--- src/rtl/rv32m_pkg.sv ---
// Shared definitions for the RV32M multiply/divide unit: funct3 encodings,
// FSM state type, fixed latency and operand-signedness helpers.
package rv32m_pkg;

  localparam logic [2:0] OP_MUL    = 3'b000;
  localparam logic [2:0] OP_MULH   = 3'b001;
  localparam logic [2:0] OP_MULHSU = 3'b010;
  localparam logic [2:0] OP_MULHU  = 3'b011;
  localparam logic [2:0] OP_DIV    = 3'b100;
  localparam logic [2:0] OP_DIVU   = 3'b101;
  localparam logic [2:0] OP_REM    = 3'b110;
  localparam logic [2:0] OP_REMU   = 3'b111;

  // Cycles from the accepting edge's cycle (cycle 0) to the done cycle.
  localparam int MD_LATENCY = 34;

  typedef enum logic [1:0] {
    IDLE = 2'd0,
    CALC = 2'd1,
    FIX  = 2'd2,
    DONE = 2'd3
  } md_state_e;

  // rs1 is treated as signed by MULH, MULHSU, DIV and REM.
  function automatic logic a_is_signed(input logic [2:0] op);
    return (op == OP_MULH) || (op == OP_MULHSU) || (op == OP_DIV) || (op == OP_REM);
  endfunction

  // rs2 is treated as signed by MULH, DIV and REM.
  function automatic logic b_is_signed(input logic [2:0] op);
    return (op == OP_MULH) || (op == OP_DIV) || (op == OP_REM);
  endfunction

endpackage

--- src/rtl/muldiv_sign_fix.sv ---
// FIX-stage result formation: sign correction of the unsigned magnitude
// result, result selection by funct3 and the divide special-case overrides.
module muldiv_sign_fix
  import rv32m_pkg::*;
#(
  parameter int XLEN = 32
) (
  input  logic [2:0]      op_i,
  input  logic [XLEN-1:0] hi_i,        // product high half / remainder
  input  logic [XLEN-1:0] lo_i,        // product low half / quotient
  input  logic            neg_a_i,
  input  logic            neg_b_i,
  input  logic            div_zero_i,
  input  logic            ovf_i,
  output logic [XLEN-1:0] result_o
);

  logic [2*XLEN-1:0] prod;
  logic [2*XLEN-1:0] prod_s;
  logic [XLEN-1:0]   quo_s;
  logic [XLEN-1:0]   rem_s;

  // Negate magnitudes where needed, then pick the field funct3 asks for.
  // A zero divisor leaves the remainder equal to |A| with A's sign, which is
  // A itself, so only the quotient needs an explicit override.
  always_comb begin
    prod     = {hi_i, lo_i};
    prod_s   = (neg_a_i ^ neg_b_i) ? -prod : prod;
    quo_s    = (neg_a_i ^ neg_b_i) ? -lo_i : lo_i;
    rem_s    = neg_a_i ? -hi_i : hi_i;
    result_o = '0;
    case (op_i)
      OP_MUL:                       result_o = prod_s[XLEN-1:0];
      OP_MULH, OP_MULHSU, OP_MULHU: result_o = prod_s[2*XLEN-1:XLEN];
      OP_DIV, OP_DIVU:              result_o = quo_s;
      OP_REM, OP_REMU:              result_o = rem_s;
      default:                      result_o = '0;
    endcase
    if (op_i[2] && !op_i[1] && div_zero_i) begin
      result_o = '1;
    end else if (ovf_i) begin
      result_o = op_i[1] ? '0 : {1'b1, {(XLEN-1){1'b0}}};
    end
  end

endmodule

--- src/rtl/muldiv_unit.sv ---
// Iterative RV32M multiply/divide unit. One radix-2 step per cycle through a
// shared 33-bit adder/subtractor and a 64-bit {hi, lo} shift register.
//
// Handshake: start is held high by the core while the M instruction sits in
// execute; it is sampled only in IDLE. stall stays high until the DONE cycle,
// where done pulses for one cycle with result valid; result then holds until
// the next operation finishes.
module muldiv_unit
  import rv32m_pkg::*;
#(
  parameter int XLEN = 32
) (
  input  logic            clk,
  input  logic            rst_n,
  input  logic            start,
  input  logic [2:0]      op,
  input  logic [XLEN-1:0] A,
  input  logic [XLEN-1:0] B,
  output logic            stall,
  output logic            done,
  output logic [XLEN-1:0] result,
  output logic [1:0]      dbg_state
);

  localparam logic [5:0] CNT_LAST = 6'(XLEN - 1);

  md_state_e       state_q, state_d;
  logic [5:0]      cnt_q, cnt_d;
  logic [2:0]      op_q, op_d;
  logic            neg_a_q, neg_a_d;
  logic            neg_b_q, neg_b_d;
  logic            div_zero_q, div_zero_d;
  logic            ovf_q, ovf_d;
  logic [XLEN-1:0] hi_q, hi_d;
  logic [XLEN-1:0] lo_q, lo_d;
  logic [XLEN-1:0] opnd_q, opnd_d;     // multiplicand or divisor magnitude
  logic [XLEN-1:0] result_q, result_d;
  logic            done_q, done_d;

  logic            in_neg_a, in_neg_b;
  logic [XLEN-1:0] mag_a, mag_b;
  logic [XLEN:0]   add_a, add_b;
  logic            add_cin;
  logic [XLEN+1:0] add_sum;
  logic [XLEN-1:0] fix_result;

  assign stall     = (state_q == IDLE) ? start : (state_q != DONE);
  assign done      = done_q;
  assign result    = result_q;
  assign dbg_state = state_q;

  // Next-state logic of the control FSM.
  always_comb begin
    state_d = state_q;
    case (state_q)
      IDLE:    if (start) state_d = CALC;
      CALC:    if (cnt_q == CNT_LAST) state_d = FIX;
      FIX:     state_d = DONE;
      DONE:    state_d = IDLE;
      default: state_d = IDLE;
    endcase
  end

  // Operand magnitudes at acceptance, taken only for signed operand slots.
  always_comb begin
    in_neg_a = A[XLEN-1] & a_is_signed(op);
    in_neg_b = B[XLEN-1] & b_is_signed(op);
    mag_a    = in_neg_a ? -A : A;
    mag_b    = in_neg_b ? -B : B;
  end

  // Shared adder: add the multiplicand when the multiplier LSB is set, or
  // subtract the divisor from the left-shifted partial remainder. Bit XLEN+1
  // of the sum is the no-borrow flag in divide mode.
  always_comb begin
    if (op_q[2]) begin
      add_a   = {hi_q, lo_q[XLEN-1]};
      add_b   = ~{1'b0, opnd_q};
      add_cin = 1'b1;
    end else begin
      add_a   = {1'b0, hi_q};
      add_b   = lo_q[0] ? {1'b0, opnd_q} : '0;
      add_cin = 1'b0;
    end
    add_sum = {1'b0, add_a} + {1'b0, add_b} + {{(XLEN+1){1'b0}}, add_cin};
  end

  muldiv_sign_fix #(.XLEN(XLEN)) u_sign_fix (
    .op_i       (op_q),
    .hi_i       (hi_q),
    .lo_i       (lo_q),
    .neg_a_i    (neg_a_q),
    .neg_b_i    (neg_b_q),
    .div_zero_i (div_zero_q),
    .ovf_i      (ovf_q),
    .result_o   (fix_result)
  );

  // Datapath next-state: latch on accept, iterate in CALC, register in FIX.
  always_comb begin
    cnt_d      = cnt_q;
    op_d       = op_q;
    neg_a_d    = neg_a_q;
    neg_b_d    = neg_b_q;
    div_zero_d = div_zero_q;
    ovf_d      = ovf_q;
    hi_d       = hi_q;
    lo_d       = lo_q;
    opnd_d     = opnd_q;
    result_d   = result_q;
    done_d     = 1'b0;
    case (state_q)
      IDLE: begin
        if (start) begin
          cnt_d      = '0;
          op_d       = op;
          neg_a_d    = in_neg_a;
          neg_b_d    = in_neg_b;
          div_zero_d = op[2] && (B == '0);
          ovf_d      = ((op == OP_DIV) || (op == OP_REM)) &&
                       (A == {1'b1, {(XLEN-1){1'b0}}}) && (B == '1);
          hi_d       = '0;
          lo_d       = op[2] ? mag_a : mag_b;
          opnd_d     = op[2] ? mag_b : mag_a;
        end
      end
      CALC: begin
        cnt_d = cnt_q + 6'd1;
        if (op_q[2]) begin
          if (add_sum[XLEN+1]) begin
            hi_d = add_sum[XLEN-1:0];
            lo_d = {lo_q[XLEN-2:0], 1'b1};
          end else begin
            hi_d = add_a[XLEN-1:0];
            lo_d = {lo_q[XLEN-2:0], 1'b0};
          end
        end else begin
          {hi_d, lo_d} = {add_sum[XLEN:0], lo_q[XLEN-1:1]};
        end
      end
      FIX: begin
        result_d = fix_result;
        done_d   = 1'b1;
      end
      default: ;
    endcase
  end

  // State and datapath registers; reset aborts any operation in flight.
  always_ff @(posedge clk or negedge rst_n) begin
    if (!rst_n) begin
      state_q    <= IDLE;
      cnt_q      <= '0;
      op_q       <= '0;
      neg_a_q    <= 1'b0;
      neg_b_q    <= 1'b0;
      div_zero_q <= 1'b0;
      ovf_q      <= 1'b0;
      hi_q       <= '0;
      lo_q       <= '0;
      opnd_q     <= '0;
      result_q   <= '0;
      done_q     <= 1'b0;
    end else begin
      state_q    <= state_d;
      cnt_q      <= cnt_d;
      op_q       <= op_d;
      neg_a_q    <= neg_a_d;
      neg_b_q    <= neg_b_d;
      div_zero_q <= div_zero_d;
      ovf_q      <= ovf_d;
      hi_q       <= hi_d;
      lo_q       <= lo_d;
      opnd_q     <= opnd_d;
      result_q   <= result_d;
      done_q     <= done_d;
    end
  end

endmodule

--- config.mk ---
export PLATFORM = asap7
export DESIGN_NAME = muldiv_unit
export DESIGN_NICKNAME = d
export VERILOG_FILES = /design/src/rtl/rv32m_pkg.sv /design/src/rtl/muldiv_sign_fix.sv /design/src/rtl/muldiv_unit.sv
export SDC_FILE = /design/constraint.sdc
export NUM_CORES = 1
export LEC_CHECK = 0
export BUFFER_PORTS_ARGS = -buffer_cell BUFx4_ASAP7_75t_R
export CORE_UTILIZATION = 35
export CORNER = TC
export DETAILED_ROUTE_END_ITERATION = 10
export GPL_ROUTABILITY_DRIVEN = 0
export HOLD_SLACK_MARGIN = 2.0
export SYNTH_ARGS = -nofsm -noshare
export SYNTH_HDL_FRONTEND = slang
export SYNTH_SLANG_ARGS = --single-unit
--- constraint.sdc ---
# times in ps, capacitances in fF
create_clock -name clk -period 1310 [get_ports clk]
set_input_delay 196.5 -clock clk [delete_from_list [all_inputs] [get_ports clk]]
set_output_delay 196.5 -clock clk [all_outputs]
set_load 1 [all_outputs]
Word-level counts from Yosys, hierarchy flattened
Cells that the tools add are included.

storage, ports and cells
  register bits = 144
  output and inout port bits = 36
  logic and storage cells = 96

operators by class
  $add $sub $neg = 8
  equal/unequal tests = 20
  mux-type cells = 30
  bitwise logic cells = 4
  reduce and logical (&&, ||, !) cells = 22

operator list
  cell                                                 count
  two-way mux 32 bit                                   15
  negation 32 bit                                      4
  one-hot mux 32 bit (2 select lines)                  2
  one-hot mux 32 bit (4 select lines)                  1
  two-way mux 33 bit                                   2
  equality test 32 bit, second input constant          2
  two-way mux 64 bit                                   1
  negation 64 bit                                      1
  adder 33 x 33 -> 34 bit                              1
  adder 34 x 1 -> 34 bit                               1
  NOT 32 -> 33 bit                                     1
  zero test 32 bit                                     1
  equality test 3 bit, second input constant           6
  one-hot mux 6 bit (2 select lines)                   1
  equality test 3 x 2 -> 1 bit, second input constant  3
  one-hot mux 2 bit (4 select lines)                   1
  adder 6 x 1 -> 6 bit, second input constant          1
  equality test 3 x 1 -> 1 bit, second input constant  2
  equality test 6 x 5 -> 1 bit, second input constant  1
  logical OR 1 bit                                     6
  two-way mux 6 bit                                    1
  != test 2 bit, second input constant                 3
  AND reduction 2 bit                                  3
  logical AND 1 bit                                    5
  other kinds (12)                                     19

Logic depth before layout (Yosys ltp)
Gate-level depths: netlist of the first run.

  depth in word-level cells = 9
  gate-level depth with buffers = 17
  mapped depth without buffers = 15

Cells and area by module
From an unflattened synthesis of the first run, not the netlist that was laid out.

second synthesis, totals
  cells, all modules = 2220
  area, all modules = 267.018 um2

modules (own cells, without submodules)
  module           times used  cells each  area each (um2)  seq. area each (um2)
  muldiv_unit      1           1741        214.034          54.588
  muldiv_sign_fix  1           479         52.984           0.000

Least setup slack after synthesis of the first run
Ideal clock, no wire load.

  path type = in2reg
  from = input B[4]
  to = register lo_q[28]
  setup time = 18.9 ps
  arrival = 608.8 ps
  slack = 682.3 ps
  stages on the path = 11
  cell sequence = OR5x1 -> OR5x1 -> OR5x1 -> OR4x1 -> OR3x1 -> OR2x2 -> OA21x2 -> XOR2x2 -> OA211x2 -> OR3x1 -> OA21x2

on the way
  word-level cells in the longest chain between the ends = 5

RTL lines
  item                                 RTL line            text
  from (decl)                          muldiv_unit.sv:18   input logic [XLEN-1:0] B,
  negation 32 bit                      muldiv_unit.sv:69   mag_b = in_neg_b ? -B : B;
  two-way mux 32 bit                   muldiv_unit.sv:69
  two-way mux 32 bit                   muldiv_unit.sv:123  lo_d = op[2] ? mag_a : mag_b;
  two-way mux 32 bit                   muldiv_unit.sv:114  if (start) begin
  one-hot mux 32 bit (2 select lines)  muldiv_unit.sv:112  case (state_q)
  to (signal assigned)                 muldiv_unit.sv:173  lo_q <= lo_d;
  to (decl)                            muldiv_unit.sv:35   logic [XLEN-1:0] lo_q, lo_d;

No other way between the ends. The select of a mux whose other input is x is not followed.
A chain may end at the register's enable or synchronous reset.

Worst setup path in the final report of the first run
  from = register op_q[2]
  to = register lo_q[0]

on the way
  word-level cells in the longest chain between the ends = 6
  elaborated cells between the ends (all ways) = 8
  those cells by class = add/sub (2); mux (6)

RTL lines
  item                                     RTL line            text
  from (decl)                              muldiv_unit.sv:29   logic [2:0] op_q, op_d;
  from (signal assigned)                   muldiv_unit.sv:167  op_q <= op_d;
  two-way mux 33 bit                       muldiv_unit.sv:76   if (op_q[2]) begin
  adder 33 x 33 -> 34 bit                  muldiv_unit.sv:85   add_sum = {1'b0, add_a} + {1'b0, add_b} + {{(XLEN+1){1'b0}}, add_cin};
  adder 34 x 1 -> 34 bit                   muldiv_unit.sv:85
  two-way mux 1 bit                        muldiv_unit.sv:130  if (add_sum[XLEN+1]) begin
  two-way mux 32 bit (*)                   muldiv_unit.sv:129  if (op_q[2]) begin
  one-hot mux 32 bit (2 select lines) (*)  muldiv_unit.sv:112

Mark *: on every way between the ends. The rest lies on a longest branch, timed or not.

==> results of run 1 <==
## metrics by stage
step	util, %	setup slack (ps)
6_report	38.3	533
5_1_grt	38.3	527
4_1_cts	38.3	559
3_5_place_dp	37.1	562
3_3_place_gp	37.1	566
2_1_floorplan	-	682
## sequential cells by signal, summed over array words and instances, names as in the netlist
signal / cells
div_zero_q: 1
neg_b_q: 1
op_q: 3
cnt_q: 6
neg_a_q: 1
lo_q: 32
ovf_q: 1
opnd_q: 32
dbg_state: 2
result: 32
hi_q: 32
done: 1
## worst paths after layout
kind	endpoint	from	slack, ps
hold reg to reg	cnt_q[5]	cnt_q[5]	58
hold / removal	cnt_q[5]	cnt_q[5]	58
setup reg to reg	lo_q[0]	op_q[2]	533
min in group asynchronous	hi_q[21]	rst_n	142
setup / recovery	lo_q[0]	op_q[2]	533
max in group asynchronous	result[5]	rst_n	1016
## layout make-up
cell class | instances | share of cell area, %
clock buffers | 17 | 1.97
clock inverters | 15 | 1.03
inverters | 152 | 2.49
multi-input cells | 1612 | 64.6
flip-flops and latches | 144 | 20.3
well taps | 246 | 2.67
tie cells | 144 | 2.34
repair buffers | 120 | 4.60
## cell families after synthesis
family	Yosys count	share of synthesized area [%]
compound gates	748	33.0
xor+xnor	186	12.0
fa+ha+maj	13	0.718
buf+inv	328	7.86
flops	144	22.0
other cells	1	0.0176
simple gates	665	24.4
## where the power goes
part           switching (mW)  internal, mW
combinational           0.708         0.791
sequential              0.143         0.228
clock                  0.0744        0.0946
## cells in the mapped netlist, drive strengths merged, types with 4 or more instances
library cell,count,area share [%]
AND2,122,4.3
AND3,76,2.7
AND4,38,1.6
AND5,18,0.85
AO21,259,9.1
AO22,7,0.37
AO221,40,2.4
AO222,11,0.78
AO32,28,1.3
AOI21,19,0.89
AOI211,6,0.42
AOI22,4,0.24
BUF,176,5.2
DFFASRHQN,144,22
INV,152,2.7
MAJ,12,0.64
NAND2,149,5.3
NAND3,6,0.39
NOR2,77,2.7
NOR3,4,0.26
OA21,162,6.7
OA211,102,4.8
OAI21,71,3.3
OAI22,19,1.1
OR2,47,1.7
OR3,107,3.8
OR4,15,0.62
OR5,6,0.28
XNOR2,148,9.6
XOR2,38,2.5
## layer usage
| layer | wire [um] | up-vias |
|---|---|---|
| M7 | 0 | - |
| M6 | 0 | 0 |
| M5 | 123 | 0 |
| M4 | 754 | 106 |
| M3 | 3450 | 1398 |
| M2 | 2840 | 11800 |
| M1 | - | 7475 |
## worst max-delay path: stages (launching register included)
cell and delay (ps):
DFFASRHQNx1_ASAP7_75t_R 117, BUFx6f_ASAP7_75t_R 50, BUFx6f_ASAP7_75t_R 66, OA211x2_ASAP7_75t_R 85
AO21x1_ASAP7_75t_R 24, INVx1_ASAP7_75t_R 9, AO21x1_ASAP7_75t_R 22, AO21x1_ASAP7_75t_R 22
AO211x2_ASAP7_75t_R 31, AOI211x1_ASAP7_75t_R 24, OA21x2_ASAP7_75t_R 87, OA211x2_ASAP7_75t_R 84
OR3x1_ASAP7_75t_R 34, OAI21x1_ASAP7_75t_R 10
==> results.txt, run 1 <==
The library cell used most frequently in the layout, excluding fill and tap cells, is AO21x1_ASAP7_75t_R. The transition time at the pin with the least slew margin is approximately 250 ps. The type of origin of the critical path is a flip-flop. The number of filler cells placed in the layout came out at around 3500. The path depth of the worst reg2reg path came out at 13. STA puts the critical path data arrival time at 838 ps. The core outline area is approximately 700 sq um. Max-cap violations in this run came to 0. Clock tree synthesis found a total of between 100 and 150 sinks. The share of async-settable or async-resettable flops after synthesis came out at 100%. The register bit count reported by yosys came out at ~140.

The worst hold margin came out at between 50 and 60 ps. Once the floorplan was initialized, standard cells occupied a little over a third of the core. 0 antenna diodes ended up in the layout. The global routing usage on M2 is 25.2%.

The vertical die dimension is 28.6 um. The via count of the first global-routing pass is 17700. The worst pin sits at a relative slew slack of 21.8%. The layer flagged by global routing as most heavily used is M2. The unique cell type count in the Yosys netlist is slightly above 40.

Along the worst path, the maximum fanout reaches between 100 and 150. The share of post-route cells with drive strength above 1 is a little under two fifths. The post-layout total power is a little over 2 mW.

The share of the clock period used by the worst path came out at between 50% and 60%. The remaining antenna violation count is 0. The number of failing setup endpoints in the final timing report came out at 0. Among all flip-flop cells after synthesis, the most frequent one is DFFASRHQNx1_ASAP7_75t_R. The H-tree was split into 4 levels. The maximum number of pins on one net before global-route repair came out at approximately 110. The post-cts gate resize count is 0. The worst hold path class is flip-flop to flip-flop. The netlist area before placement is 248 sq um.

The mean routed wirelength per cell came out at between 2 and 3 um. The root buffer selected by CTS is BUFx8_ASAP7_75t_R. STA classifies the critical path endpoint as a flip-flop. The final instance area came out at about 270 sq um.

After detailed routing, the number of remaining DRC violations is 0. Between clock sinks in the finished design, the worst skew comes to between 10 and 15 ps. Pin placement for this block handled 106 I/O pins. Setup repair after global routing left no endpoint under its margin. The overall routed net length is ~7200 um.

For this run, the register share of the synthesized area comes to approximately 22%. For this design the ratio of total power to cell area is approximately 7600 mW/mm^2. The die footprint came out at around 820 sq um.

The standard-cell row count is around 100. For this run, the number of Yosys warnings is 1. Global routing consumed, on the M4 layer, between 2 and 3% of the routing resources. Once the clock tree was built, the setup fixing pass inserted 0 buffers.

The post-placement cell count came out at 2418. The clock period minus final worst setup slack is approximately 800 ps. The number of vias per cell after detailed routing came out at ~8.5. The area growth from synthesis to layout is 8.51%. The wire length of the first global-routing pass is roughly 10000 um.

Global routing used between 20% and 30% of the available M3 tracks. The sequential cell area is ~55 sq um. The critical path is of the flip-flop to flip-flop type. The number of buffers added on ports came out at between 100 and 150. The first-pass iteration count of the detailed router is 4. Setup total negative slack on the finished layout was measured at 0 ps. The run finished with clean final reports.

TritonCTS built the clock tree. Timing would allow up to roughly 1.3 GHz. The placement-stage cell area came out at roughly 260 sq um. For this run the aggregate overflow at the end of global routing stands at 0. Detailed placement ended at an HPWL of around 5400 um.

The number of standard cells after synthesis is ~2100. The clock-pin slew of the registers on the worst-case setup and hold paths came out at roughly 14 ps. The area taken by multi-input logic gates is around 170 sq um. The number of hold-slack violations in the final timing report is 0.

The number of max-slew violations in the final report came out at 0. The count of cells in the finished layout, fillers not included, comes to around 2500. The total leakage power is between 200 and 250 nW. The library cells used most frequently in the layout, excluding fill and tap cells, are 259 x AO21x1_ASAP7_75t_R, 162 x OA21x2_ASAP7_75t_R, 150 x INVx1_ASAP7_75t_R. The iteration-0 DRC count of the detailed router came out at about 490. The total clock buffers created by CTS is 17.

The number of vias after detailed routing is between 20000 and 25000. The hold path depth is 1. The maximum clock insertion buffer count is 2. The maximum resistive drop on vdd came out at ~2.2 mV. The required time of the critical path is 1371 ps. The global-route usage over all layers came out at between 10% and 20%. The post-cts hold buffer count is 0.

The number of nets in the layout is between 2000 and 2500. The average cell area after synthesis came out at around 0.12 sq um. The die is approximately 29 um wide. The later-pin clock latency in the skew report came out at around 88 ps.
Note: power is estimated with default switching activity, not from simulation.
==> inputs of run 2 (changes only) <==
--- a/config.mk
+++ b/config.mk
@@ -5,6 +5,7 @@
 export SDC_FILE = /design/constraint.sdc
 export NUM_CORES = 1
 export LEC_CHECK = 0
+export ABC_AREA = 1
 export BUFFER_PORTS_ARGS = -buffer_cell BUFx4_ASAP7_75t_R
 export CORE_UTILIZATION = 35
 export CORNER = TC
==> constraint.sdc (replaced) <==
# times in ps, capacitances in fF
create_clock -name clk -period 740 [get_ports clk]
set_input_delay 111 -clock clk [delete_from_list [all_inputs] [get_ports clk]]
set_output_delay 111 -clock clk [all_outputs]
set_load 1 [all_outputs]
==> results.txt, run 2 <==
The critical path in this run is classified as flip-flop to flip-flop. The netlist area before placement is 274 sq um (+11%). The unique cell type count in the Yosys netlist came out at 45 (+9.8%).

The x dimension of the die came out at 30.0 um (+4.8%). The starting density of the core is 35.3% (+0.074 points). The number of standard cells after synthesis is 2436 (+17%). Traced cell by cell, the critical path runs through BUFx10 > BUFx24 > NAND2x1 > OAI21x1 > XOR2x2 > INVx2 > NOR2x2 > INVx1 > NOR2x1 > AND2x2 > NAND2x1 > NAND2x1 > AOI21x1 > BUFx6f > NAND2x1 > AOI21x1 > OAI21x1. The number of nets in the layout is 2663 (+18%). The remaining design rule violation count is 0 (unchanged). The clock-pin slew of the registers on the worst-case setup and hold paths is 15 ps (about the same). The later-pin clock latency in the skew report is 85 ps (-3 ps). The via count of the first global-routing pass is 19400 (+9.7%). The worst setup path is captured at a flip-flop. TritonCTS built the clock tree. The maximum number of pins on one net before global-route repair is 148 (+31%). The worst setup path is launched from a flip-flop. The total negative slack came out at 0 ps (unchanged). The cell with the most instances after synthesis is INVx1_ASAP7_75t_R.

The count of antenna diodes in the layout is 0 (unchanged). The post-cts hold buffer count is 0 (unchanged). The iteration-0 DRC count of the detailed router came to 425 (-13%).

The final instance area came out at 299 sq um (+11%). The largest fanout on the critical path is 100 (-2.9%). The average cell area after synthesis came out at 0.113 sq um (-5.3%). The total number of clock tree sinks is 144 (unchanged). Following the worst setup path forward leads to its endpoint at hi_q[0]. Leaving out fill and tap cells, the most frequent cell in the layout is INVx1_ASAP7_75t_R. The flow ran to the end, and the final reports show no timing, DRC or antenna violations. In this run the worst setup path begins at op_q[2]. Counting instances in the post-synthesis netlist gives the leading cell types as 315 x INVx1_ASAP7_75t_R, 266 x NOR2x1_ASAP7_75t_R, 264 x NAND2x1_ASAP7_75t_R. The launch point of the worst reg-to-reg path is op_q[2]. The number of filler cells placed in the layout is 3880 (+11%). The mean routed wirelength per cell came out at 2.72 um (-7.0%). The area share of the leading cell type in the synthesized netlist is 19.9% (-2.1 points). The final core utilization came out at 38.5% (+0.24 points). The share of async-settable or async-resettable flops after synthesis came out at 100% (unchanged). The share of the yosys chip area belonging to registers came out at 19.9% (-2.1 points).

The max-capacitance violation count came out at 0 (unchanged). The clock period minus final worst setup slack came out at 652 ps (-125 ps). The count of pins on the block boundary came out at 106 (unchanged). The number of vias per cell after detailed routing is 7.75 (-8.6%). The placement-stage cell area was 289 sq um (+11%). The path class of the tightest hold or removal check is input port to async pin.

DFFASRHQNx1_ASAP7_75t_R takes more of the synthesized area than any other cell. The upper clock frequency limit came out at 1.53 GHz (+19%). The total clock buffers created by CTS is 17 (unchanged). For this run, the leading register cell type out of synthesis is DFFASRHQNx1_ASAP7_75t_R. The die footprint came to 900 sq um (+9.9%).

The worst-case headroom to the max-slew limit is 17.2% (-4.5 points). The number of failing setup endpoints in the final timing report came out at 0 (unchanged). The kind of cell with the highest combined delay along the critical path is simple AND/OR/NAND/NOR gates. The post-cts gate resize count came out at 0 (unchanged). The required time of the critical path is 801 ps (-570 ps).

The top cell types in the final layout, fill and taps aside, are 313 x INVx1_ASAP7_75t_R, 266 x NOR2x1_ASAP7_75t_R, 264 x NAND2x1_ASAP7_75t_R. The worst clock skew on the final layout is 8.50 ps (-2.20 ps). The stage delay of the slowest cell on the critical path is 72 ps (-46 ps). The residual overflow from global routing came out at 0 (unchanged). The post-placement cell count came to 2830 (+17%). The transition time at the pin with the least slew margin is 265 ps (+14.5 ps). Among all stages on the critical path, the largest delay is contributed by DFFASRHQNx1_ASAP7_75t_R. The path depth of the worst reg2reg path came out at 17 (+4). Setup repair after global routing left no endpoint under its margin. The share of the clock period used by the worst path came out at 88.1% (+29 points). The overall routed net length came out at 7790 um (+8.7%). The critical path arrival came to 712 ps (-125 ps).

The share of post-route cells with drive strength above 1 came out at 20.0% (-17 points). The number of cells on the critical path came out at 17 (+4). The slack of the worst reg-to-reg path came out at 88 ps (-445 ps).

The number of non-filler instances in the completed layout is 2863 (+17%). The maximum clock insertion buffer count came out at 2 (unchanged). The wire length of the first global-routing pass was 11500 um (+10%). The first-pass iteration count of the detailed router is 4 (unchanged). By area the synthesized netlist is led by DFFASRHQNx1_ASAP7_75t_R 20%, OAI21x1_ASAP7_75t_R 9.4%, NOR2x1_ASAP7_75t_R 8.5%, NAND2x1_ASAP7_75t_R 8.4%, AO21x1_ASAP7_75t_R 8.3%. The number of max-slew violations in the final report is 0 (unchanged). The remaining antenna violation count is 0 (unchanged).

The number of levels in the clock H-tree is 4 (unchanged). The buffer and inverter count on the worst path came out at 5 (+2). The vertical die dimension is 30.0 um (+4.8%). The number of hold-slack violations in the final timing report came out at 0 (unchanged). The global-route usage over all layers came out at 10.4% (+0.14 points). The cell that appears most often on the critical path is NAND2x1_ASAP7_75t_R. The number of vias after detailed routing is 22200 (+6.8%). The tree is rooted in a BUFx8_ASAP7_75t_R.

The number of warnings reported in the yosys synthesis log came to 1 (unchanged). The number of buffers added on ports is 105 (unchanged). The standard-cell row count was 103 (+5.1%).

The detailed placement HPWL came to 6300 um (+16%). The post-CTS repair timing setup buffer count is 0 (unchanged). The register bit count reported by yosys came out at 144 (unchanged). The core outline area is 776 sq um (+10%). The growth of design area from synthesis to finish is 8.97%.

The endpoint identified for the worst register-to-register timing path is hi_q[0].
==> run 2: cell count changes in the layout (fill, tap and decap cells not counted), sizes merged, moves of 115 or more <==
| cell | change |
|---|---|
| OAI21 | +151 |
| AOI21 | +165 |
| NOR2 | +205 |
| OA21 | -115 |
| XNOR2 | -115 |
| NAND2 | +119 |
| INV | +166 |
==> run 2: logic make-up (layout without fill, tap and decap cells) <==
logic type	count (synthesis)	after routing	synth area share, %
AND/OR/NAND/NOR	896	896	30.7
AO/OA/AOI/OAI	796	796	31.5
buffers and inverters	452	478	9.31
XOR/XNOR	145	145	8.48
flip-flops	144	144	19.9
adder cells (fa/ha/maj)	2	2	0.122
other	1	144	0.0159
==> run 2: final cells by class <==
class | count | area [sq um] | area share, %
Sequential cell | 144 | 54.6 | 18.3
Tap cell | 258 | 7.52 | 2.52
Inverter | 322 | 14.2 | 4.76
Timing Repair Buffer | 124 | 13.0 | 4.34
Clock inverter | 15 | 3.82 | 1.28
Multi-Input combinational cell | 1839 | 194 | 65.0
Clock buffer | 17 | 5.31 | 1.78
Tie cell | 144 | 6.30 | 2.11
==> run 2: worst min path at each step <==
stage,to,depth (start not counted),slack (ps),start
floorplan,cnt_q[5],1,54,cnt_q[5]
global placement,cnt_q[5],1,55,cnt_q[5]
detailed placement,cnt_q[5],1,56,cnt_q[5]
CTS,op_q[1],2,52,op[1]
global route,op_q[1],2,52,op[1]
finish,result[4],1,52,rst_n
==> run 2: through the flow <==
step	hold slack, ps	setup WS [ps]
finish	52.3	88.4
global route	52.5	95.5
CTS	52.1	148
detailed placement	55.6	151
global placement	55.3	156
floorplan	53.8	266
==> run 2: routing by layer <==
layer | track usage, % | routed length [um] | vias to the layer above
M4 | 2.76 | 830 | 112
M2 | 25.9 | 3090 | 12400
M6 | 0 | 0 | 2
M5 | 1.44 | 113 | 2
M7 | 0 | 2 | -
M1 | - | - | 8204
M3 | 20.4 | 3750 | 1439
Power of run 2 is not shown: default switching activity piles up to over one toggle a cycle in this logic, so the estimate is an artifact.
